### config.mk
export PLATFORM = asap7
export DESIGN_NAME = seq_detector_prog
export DESIGN_NICKNAME = d
export VERILOG_FILES = /design/src/rtl/seq_detector_prog.sv
export SDC_FILE = /design/constraint.sdc
export NUM_CORES = 1
export LEC_CHECK = 0
export BUFFER_PORTS_ARGS = -buffer_cell BUFx2_ASAP7_75t_R
export CORE_MARGIN = 1
export CORE_UTILIZATION = 56
export CORNER = TC
export DETAILED_ROUTE_END_ITERATION = 7
export HOLD_SLACK_MARGIN = 10.0
export PLACE_DENSITY = 0.87
export SYNTH_ARGS = -nofsm -noshare
export SYNTH_HDL_FRONTEND = slang
export SYNTH_SLANG_ARGS = --single-unit
### constraint.sdc
# times in ps, capacitances in fF
create_clock -name clk -period 340 [get_ports clk]
set_clock_uncertainty 15 [all_clocks]
set_input_delay 0 -clock clk [delete_from_list [all_inputs] [get_ports clk]]
set_output_delay 0 -clock clk [all_outputs]
set_load 2 [all_outputs]
### src/rtl/seq_detector_prog.sv
// Runtime-programmable serial bit-sequence detector with a maskable pattern,
// overlap/non-overlap detection and a saturating match counter.
module seq_detector_prog #(
    parameter int                   PAT_LEN      = 5,
    parameter logic [PAT_LEN-1:0]   PAT_DEFAULT  = 5'b10011,
    parameter logic [PAT_LEN-1:0]   MASK_DEFAULT = '0,
    parameter int                   CNT_W        = 8
) (
    input  logic               clk,
    input  logic               rst,
    input  logic               in,
    input  logic               in_valid,
    input  logic               overlap,
    input  logic               pat_load,
    input  logic [PAT_LEN-1:0] pat_in,
    input  logic [PAT_LEN-1:0] mask_in,
    input  logic               cnt_clr,
    output logic               match,
    output logic [CNT_W-1:0]   match_cnt,
    output logic               armed
);

    localparam int FW = $clog2(PAT_LEN + 1);
    localparam logic [FW-1:0]    FULL    = FW'(PAT_LEN);
    localparam logic [CNT_W-1:0] CNT_MAX = '1;

    localparam logic [1:0] S_EMPTY   = 2'd0;
    localparam logic [1:0] S_FILLING = 2'd1;
    localparam logic [1:0] S_ARMED   = 2'd2;

    logic [PAT_LEN-1:0] hist;
    logic [PAT_LEN-1:0] hist_nx;
    logic [PAT_LEN-1:0] pat;
    logic [PAT_LEN-1:0] mask;
    logic [FW-1:0]      fill;
    logic [FW-1:0]      fill_nx;
    logic [1:0]         state;
    logic [1:0]         state_nx;
    logic               hit;
    logic [CNT_W-1:0]   cnt_base;
    logic [CNT_W-1:0]   cnt_nx;

    always_comb begin
        hist_nx  = hist;
        fill_nx  = fill;
        state_nx = state;
        hit      = 1'b0;
        cnt_base = cnt_clr ? '0 : match_cnt;
        if (pat_load) begin
            // a reload discards the bit sampled on the same edge
            hist_nx  = '0;
            fill_nx  = '0;
            state_nx = S_EMPTY;
        end else if (in_valid) begin
            hist_nx = {hist[PAT_LEN-2:0], in};
            fill_nx = (fill == FULL) ? FULL : fill + 1'b1;
            hit     = (fill_nx == FULL) &&
                      (((hist_nx ^ pat) & ~mask) == '0);
            if (hit && !overlap) begin
                fill_nx  = '0;
                state_nx = S_EMPTY;
            end else if (fill_nx == FULL) begin
                state_nx = S_ARMED;
            end else begin
                state_nx = S_FILLING;
            end
        end
        cnt_nx = (hit && cnt_base != CNT_MAX) ? cnt_base + 1'b1 : cnt_base;
    end

    always_ff @(posedge clk) begin
        if (rst) begin
            hist      <= '0;
            fill      <= '0;
            state     <= S_EMPTY;
            pat       <= PAT_DEFAULT;
            mask      <= MASK_DEFAULT;
            match     <= 1'b0;
            match_cnt <= '0;
        end else begin
            hist      <= hist_nx;
            fill      <= fill_nx;
            state     <= state_nx;
            match     <= hit;
            match_cnt <= cnt_nx;
            if (pat_load) begin
                pat  <= pat_in;
                mask <= mask_in;
            end
        end
    end

    assign armed = (state == S_ARMED);

endmodule

==> out/summary.txt, run 1 <==
Status: finished, final reports clean
PwrDens: 6230 mW/mm2
DR vias: 1790
H-tree depth: 1
Final hold vios: 0
Resized cells post-CTS: 0
Min-Delay Path Class: input pin to flop
Setup Total Neg Slack: 0 ps
Routed len/inst: 1.63 um
R2R setup slack: 8 ps
M2 WL: 159 um
Clock sinks: 28
Total CTS buffers: 3
Least-Margin Pin Slew: 74.5 ps
Max-cap violations: 0
R2r endpoint: match_cnt[5]
TritonCTS clock tree: built
Drt total wl: 461 um
Post-route ant nets: 0
RSZ-0062 raised after global routing: false
Height of the die: 8.00 um
Critical path class: flop to flop
Chip width: 8.00 um
WL M3: 240 um
Maximum fanout along the worst path: 6
Layout cell share with drive strength beyond 1: 54.2%
CTS max path bufs: 2
M4 wire len: 42 um
Initial Util: 59.8%
DR iter-0 viols: 29
Worst min-delay path endpoint: hist[0]
Port buffer count: 26
Crit path DAT: 370 ps
Synth Register Bits: 28
Fmax: 3010 MHz
Post-Syn Area per Cell: 0.130 um2
Final setup fails: 0
Fin. max-slew vios: 0
Placeable Area: 33.7 um2
Area delta synth->final: 36.5%
CTS clk-pin slew, worst paths: 45 ps
Vias in the first global route: 1744
Aggregate global-route resource usage: 9.06%
Worst reg-to-reg path cell count: 6
Drc violations: 0
Sequential share of the synthesized area: 40.5%
Highest routed layer: M5
Number of cells on the worst hold path: 5
Slew HR: 76.7%
Yosys cell types: 30
Worst-Skew Late Latency: 52 ps
Most common cell in the netlist: DFFHQNx1
Total grt overflow: 0
Fin crit share: 97.8%
Synth Net Count: 172
Worst EP required: 378 ps
Syn Inst Count: 155
Via/cell ratio: 6.35
Final critical-path required period: 332 ps
Die area: 64.0 um2
Syn Std Cell Area: 20.2 um2
Gpl congestion: 0.502
Hold path start: in
Overall power: 0.000171 W
CP Capture Type: flop
Post-DP HPWL: 271 um
Async SR Flop Fraction: 0%
Most frequent cells after synthesis: 28 x DFFHQNx1, 22 x INVx1, 17 x OA211x2
Synth top area cells: DFFHQNx1 41%, OA211x2 9.8%, NAND2x1 6.5%
# diodes: 0
Yosys top cell by area: DFFHQNx1
Num rows: 21
CTS root buf: BUFx2
Global-route wire length before repair: 758 um
Post-synth top flop: DFFHQNx1
Top Ports: 27
Yosys Warn Count: 1
Drt pass-1 iters: 3
Crit Reg-Reg Startpoint: match_cnt[0]
Leakage: 24.3 nW
Largest net degree at the start of global routing: 22
Post-synth top area share: 40.5%
Startpoint Class: flop
Peak supply drop: 2.01 mV
Final nets: 259
[sequential cells by signal (all words and copies together) (netlist names)]
name,flops
state,2
mask,5
match,1
hist,4
fill,3
pat,5
match_cnt,8
[worst max-delay path by stage]
stage / start / to / depth (start not counted)
after detailed placement: match_cnt[3] / match_cnt[0] / 5
after global placement: match_cnt[0] / match_cnt[0] / 5
final: match_cnt[0] / match_cnt[5] / 6
after floorplan: match_cnt[3] / match_cnt[0] / 5
after CTS: match_cnt[0] / match_cnt[5] / 6
after global routing: match_cnt[0] / match_cnt[5] / 6
[stage by stage]
step                      area (um2)  worst slack, ps  hold WS, ps  util, %  std cells
after CTS                       27.5             15.7         11.2     81.7        282
final                           27.5             7.51         11.5     81.7        282
after floorplan                 20.1             47.4        -11.1        -        155
after detailed placement        22.8             31.5         20.5     67.6        217
after global placement          22.8             38.1         20.4     67.6        217
after global routing            27.5             7.28         10.1     81.7        282
[cell type report]
type,count,area (um2)
fill,144,6.17
clock buffer,3,0.219
tap,42,1.22
sequential,28,8.16
multi-input combinational,98,10.4
timing repair buffer,89,6.50
inverter,22,0.962
[layout by cell type, fill, tap and decap left out, types with 2 or more instances in the layout]
| cell | count |
|---|---|
| AND3x1 | 7 |
| OR2x2 | 4 |
| NAND2x1 | 15 |
| DFFHQNx1 | 28 |
| AND2x2 | 4 |
| INVx1 | 22 |
| AND5x1 | 4 |
| OA21x2 | 4 |
| BUFx2 | 91 |
| AO32x1 | 3 |
| OR4x1 | 2 |
| NOR2x1 | 6 |
| AO21x1 | 7 |
| AO22x1 | 2 |
| OR3x1 | 6 |
| OA211x2 | 17 |
| OR5x1 | 2 |
| XOR2x2 | 4 |
[routing by layer]
layer	vias to the layer above	GRT usage [%]
M1	716	-
M2	948	18.3
M3	106	19.8
M4	20	3.02
M5	0	2.83
M6	0	0
M7	-	0
[cells by family after synthesis]
group	count (synthesis)	share of synthesized area [%]
buf+inv	29	7.67
xor+xnor	5	3.98
compound gates	38	21.9
simple gates	55	26.0
flops	28	40.5
[where the power goes]
part	internal, W	leakage, nW	switching (W)	total [W]
logic	0.0000190	17.9	0.0000133	0.0000323
clock network	0.00000929	0.205	0.0000273	0.0000366
registers	0.0000998	6.21	0.00000266	0.000102
[critical path, cell delays in order (launching register included)]
cell and delay [ps]:
DFFHQNx1 76, OR5x1 61, OR5x2 71, AND4x2 28, OA211x2 37, OA21x2 25, BUFx2 19
[repair_timing]
action	4_1_cts	5_1_grt
setup buffers	0	0
hold buffers	62	0
endpoints found under the hold margin	28	0
(Power assumes the default switching activity.)
==> inputs of run 2 (changes only) <==
--- a/config.mk
+++ b/config.mk
@@ -11,7 +11,7 @@
 export CORNER = TC
 export DETAILED_ROUTE_END_ITERATION = 7
 export HOLD_SLACK_MARGIN = 10.0
-export PLACE_DENSITY = 0.87
+export PLACE_DENSITY = 0.81
 export SYNTH_ARGS = -nofsm -noshare
 export SYNTH_HDL_FRONTEND = slang
 export SYNTH_SLANG_ARGS = --single-unit
==> run 2 against run 1 <==
Effect of this change: worst setup slack improved by 18 ps; cell area up 0.42%; critical path depth is 1 lower; die area did not move; count of clock-buffer cells in the layout is 1 higher; largest power group unchanged; first-iteration DRC count is 41% higher; sequential power hardly changed; maximum frequency increased by 5.9%; routed wire length decreased by 6.7%; register-to-register slack gained 18 ps.
==> out/summary.txt, run 2 (synthesized netlist as in run 1, its figures left out) <==
Status: finished, final reports clean
Commonest non-fill, non-tap cell in the layout: BUFx2
Peak supply drop: 2.40 mV
CTS max path bufs: 2
Routed len/inst: 1.52 um
Psw: 0.0000454 W
Most frequent cells in the layout: 91 x BUFx2, 28 x DFFHQNx1, 22 x INVx1, 17 x OA211x2, 15 x NAND2x1
Final Instance Area: 27.6 um2
Non-Filler Instances: 283
Top Ports: 27
Clock share of power: 24.7%
Vias in the first global route: 1673
Gpl congestion: 0.486
Internal Power: 0.000133 W
Port buffer count: 26
Total CTS buffers: 3
Placeable Area: 33.7 um2
Total grt overflow: 0
Critical path class: flop to flop
RSZ-0062 raised after global routing: false
Post-route ant nets: 0
Area delta synth->final: 37.1%
Final Util: 82.0%
Worst-Skew Late Latency: 53 ps
Biggest register: match_cnt
Final nets: 259
Sw frac: 25.4%
Reg power frac: 57.3%
Aggregate global-route resource usage: 8.42%
Leakage: 24.5 nW
Post-DP HPWL: 268 um
TritonCTS clock tree: built
Final hold vios: 0
Maximum fanout along the worst path: 6
DR iter-0 viols: 41
Setup Total Neg Slack: 0 ps
Global-route wire length before repair: 716 um
R2R setup slack: 26 ps
Fin crit share: 92.4%
Postcts setup bufs: 0
Drt pass-1 iters: 2
Min-Delay Path Class: input pin to flop
Combinational share of power: 18.0%
Final critical-path required period: 314 ps
Largest regs: match_cnt (8), mask (5), pat (5)
Ordered list of cells on the worst path: OR5x1, OR5x2, NAND2x1, OR4x1, AND3x1
Worst EP required: 365 ps
PwrDens: 6470 mW/mm2
Num rows: 21
Die area: 64.0 um2
Fmax: 3180 MHz
Initial Util: 59.8%
Drt total wl: 430 um
Placed cells: 217
H-tree depth: 1
Final setup fails: 0
Max reg flops: 8
Startpoint Class: flop
Height of the die: 8.00 um
# diodes: 0
CTS root buf: BUFx2
Chip width: 8.00 um
Placed inst area: 22.8 um2
DR vias: 1780
Crit path DAT: 339 ps
Overall power: 0.000179 W
Drc violations: 0
Max-cap violations: 0
Via/cell ratio: 6.29
Slowest CP cell: DFFHQNx1
Max stage delay on crit path: 75 ps
CP Capture Type: flop
CTS clk-pin slew, worst paths: 48 ps
Layout cell share with drive strength beyond 1: 54.4%
Least-Margin Pin Slew: 78.4 ps
Fin. max-slew vios: 0
Slew HR: 75.5%
Largest net degree at the start of global routing: 21
Clock sinks: 28
==> run 2: worst max-delay path, delay by kind of cell (launching register included) <==
kind | cells | cell delay (ps)
AND/OR/NAND/NOR | 5 | 210
flip-flops | 1 | 75
==> run 2: layout make-up <==
| cell class | count | area, um2 |
|---|---|---|
| multi-input combinational | 98 | 10.4 |
| sequential | 28 | 8.16 |
| timing repair buffer | 89 | 6.50 |
| fill | 141 | 6.05 |
| tap | 42 | 1.22 |
| inverter | 22 | 0.962 |
| clock buffer | 4 | 0.335 |
==> run 2: path summary, 6_finish.rpt <==
kind                                    from            to  depth (start not counted)
worst min-delay path                      in       hist[0]                          5
worst max register to register  match_cnt[0]  match_cnt[1]                          5
worst max-delay path            match_cnt[0]  match_cnt[1]                          5
worst min register to register  match_cnt[7]  match_cnt[7]                          2
==> run 2: metal layers <==
metal | GRT usage [%] | wire length [um] | vias up
M7 | 0 | 0 | -
M6 | 0 | 0 | 0
M5 | 2.24 | 11 | 0
M4 | 2.64 | 43 | 13
M3 | 18.0 | 216 | 103
M2 | 17.9 | 158 | 947
M1 | - | - | 717
==> run 2: timing repair <==
item	4_1_cts	5_1_grt
hold buffers	62	0
hold endpoints to repair	28	0
resized for setup	0	0
==> run 2: per-stage QoR <==
stage | setup slack (ps) | hold WS, ps
2_1_floorplan | 47.4 | -11.1
3_3_place_gp | 37.1 | 20.5
3_5_place_dp | 32.7 | 20.6
4_1_cts | 28.4 | 10.5
5_1_grt | 18.4 | 10.8
6_report | 25.9 | 10.5
==> run 2: power groups by stage <==
stage                      Clock, W  Combinational (W)  Sequential (W)
after floorplan                   0          0.0000164        0.000106
after global placement            0          0.0000198        0.000107
after detailed placement          0          0.0000201        0.000107
after CTS                 0.0000443          0.0000313        0.000102
after global routing      0.0000460          0.0000334        0.000103
final                     0.0000441          0.0000321        0.000102
==> inputs of run 3 (changes only) <==
--- a/config.mk
+++ b/config.mk
@@ -6,12 +6,13 @@
 export NUM_CORES = 1
 export LEC_CHECK = 0
 export BUFFER_PORTS_ARGS = -buffer_cell BUFx2_ASAP7_75t_R
+export CAP_MARGIN = 20
 export CORE_MARGIN = 1
-export CORE_UTILIZATION = 56
+export CORE_UTILIZATION = 60
 export CORNER = TC
 export DETAILED_ROUTE_END_ITERATION = 7
 export HOLD_SLACK_MARGIN = 10.0
-export PLACE_DENSITY = 0.81
+export PLACE_DENSITY = 0.86
 export SYNTH_ARGS = -nofsm -noshare
 export SYNTH_HDL_FRONTEND = slang
 export SYNTH_SLANG_ARGS = --single-unit
==> constraint.sdc (replaced) <==
# times in ps, capacitances in fF
create_clock -name clk -period 400 [get_ports clk]
set_clock_uncertainty 15 [all_clocks]
set_input_delay 0 -clock clk [delete_from_list [all_inputs] [get_ports clk]]
set_output_delay 0 -clock clk [all_outputs]
set_load 2 [all_outputs]
==> run 3 against run 2 <==
Effect of this change: register-to-register slack better by 51 ps; clock power is 18% lower; global-route usage is 2.7 points higher; count of clock-buffer cells in the layout is 1 lower; non-clock buffer count is 3 higher; largest cell class unchanged.
==> out/summary.txt, run 3 (synthesized netlist as in run 1, its figures left out) <==
RSZ-0062 raised after global routing: false
Chip width: 7.80 um
Total grt overflow: 0
CTS max path bufs: 2
# fillers: 107
Clock sinks: 28
Final critical-path required period: 323 ps
Post-DP HPWL: 273 um
CTS clk-pin slew, worst paths: 55 ps
Final nets: 262
Clock share of power: 23.8%
# diodes: 0
Psw: 0.0000415 W
Routed len/inst: 1.83 um
Slew HR: 74.7%
Port buffer count: 26
Min-Delay Path Class: input pin to flop
Fin. max-slew vios: 0
Max-cap violations: 0
Via/cell ratio: 6.61
Total CTS buffers: 3
Hold slack: 14.2 ps
Maximum fanout along the worst path: 6
Startpoint Class: flop
Slowest CP cell: DFFHQNx1
Final setup fails: 0
Most frequent cells in the layout: 94 x BUFx2, 28 x DFFHQNx1, 22 x INVx1, 17 x OA211x2, 15 x NAND2x1
Resized cells post-CTS: 0
Worst-Skew Late Latency: 57 ps
Peak supply drop: 3.79 mV
Largest net degree at the start of global routing: 22
Layout cell share with drive strength beyond 1: 54.9%
H-tree depth: 1
TritonCTS clock tree: built
Critical path class: flop to flop
Largest regs: match_cnt (8), mask (5), pat (5)
CTS root buf: BUFx2
Reg power frac: 57.4%
Final hold vios: 0
Drt total wl: 523 um
Global-route wire length before repair: 841 um
Least-Margin Pin Slew: 81.0 ps
M2 WL: 158 um
Max reg flops: 8
M4 wire len: 65 um
DR iter-0 viols: 52
Gpl congestion: 0.508
Commonest non-fill, non-tap cell in the layout: BUFx2
Top Ports: 27
Internal Power: 0.000110 W
Pre-CTS WS: 92.5 ps
Status: finished, final reports clean
WL M3: 278 um
Biggest register: match_cnt
Drt pass-1 iters: 4
CP Capture Type: flop
PwrDens: 5460 mW/mm2
Placeable Area: 32.5 um2
Drc violations: 0
Aggregate global-route resource usage: 11.1%
Area delta synth->final: 38.0%
Highest routed layer: M5
Max stage delay on crit path: 76 ps
Height of the die: 7.80 um
Crit path DAT: 349 ps
Combinational share of power: 18.8%
Vias in the first global route: 1870
Setup ws final: 76.7 ps
Worst EP required: 426 ps
Sw frac: 27.4%
Die area: 60.8 um2
Post-route ant nets: 0
Fin crit share: 80.8%
Leakage: 24.7 nW
Setup Total Neg Slack: 0 ps
Num rows: 21
Ordered list of cells on the worst path: OR5x1, OR5x2, NAND2x1, OR4x1, AND3x1
Fmax: 3090 MHz
DR vias: 1890
Initial Util: 62.1%
[run 3: changes by cell type in the layout (fill, tap and decap cells not counted), sizes merged]
cell  delta
INV      +1
BUF      +2
[run 3: per-layer routing]
metal | vias to the layer above | track usage [%]
M7 | - | 0
M6 | 0 | 0
M5 | 0 | 3.27
M4 | 21 | 3.15
M3 | 172 | 26.4
M2 | 974 | 20.8
M1 | 723 | -
[run 3: stage by stage]
| step | area (um2) | power [W] | instances | util (%) |
|---|---|---|---|---|
| 2_1_floorplan | 20.1 | 0.000104 | 155 | - |
| 3_3_place_gp | 22.8 | 0.000107 | 217 | 70.2 |
| 3_5_place_dp | 22.8 | 0.000108 | 217 | 70.2 |
| 4_1_cts | 27.8 | 0.000148 | 286 | 85.7 |
| 5_1_grt | 27.8 | 0.000154 | 286 | 85.7 |
| 6_report | 27.8 | 0.000152 | 286 | 85.7 |
[run 3: final cells by class]
cell class | count | area, um2 | share of cell area, %
inverter | 22 | 0.962 | 3.46
clock buffer | 3 | 0.219 | 0.787
tap | 42 | 1.22 | 4.40
timing repair buffer | 92 | 6.72 | 24.2
sequential | 28 | 8.16 | 29.4
multi-input combinational | 98 | 10.4 | 37.5
clock inverter | 1 | 0.0729 | 0.262
[run 3: path summary, 6_finish.rpt]
path / slack (ps) / to / cells after the start / startpoint
worst min-delay path: 14 / pat[4] / 6 / pat_in[4]
worst min register to register: 55 / match_cnt[7] / 2 / match_cnt[7]
worst max register to register: 77 / match_cnt[1] / 5 / match_cnt[0]
worst max-delay path: 77 / match_cnt[1] / 5 / match_cnt[0]
[run 3: power groups by stage]
stage	registers [W]	clock network, W	logic [W]
detailed placement	0.0000907	0	0.0000171
global route	0.0000873	0.0000372	0.0000293
CTS	0.0000869	0.0000346	0.0000269
global placement	0.0000906	0	0.0000168
floorplan	0.0000904	0	0.0000139
finish	0.0000871	0.0000360	0.0000285
[run 3: repair_timing]
item                                    in CTS  in global routing
setup buffers                                0                  0
hold buffers                                65                  0
endpoints found under the hold margin       28                  0
endpoints found under the setup margin       0                  0
[run 3: critical path, delay by kind of cell (launching register included)]
| kind | cells | cell delay (ps) |
|---|---|---|
| simple gates | 5 | 215 |
| flops | 1 | 76 |
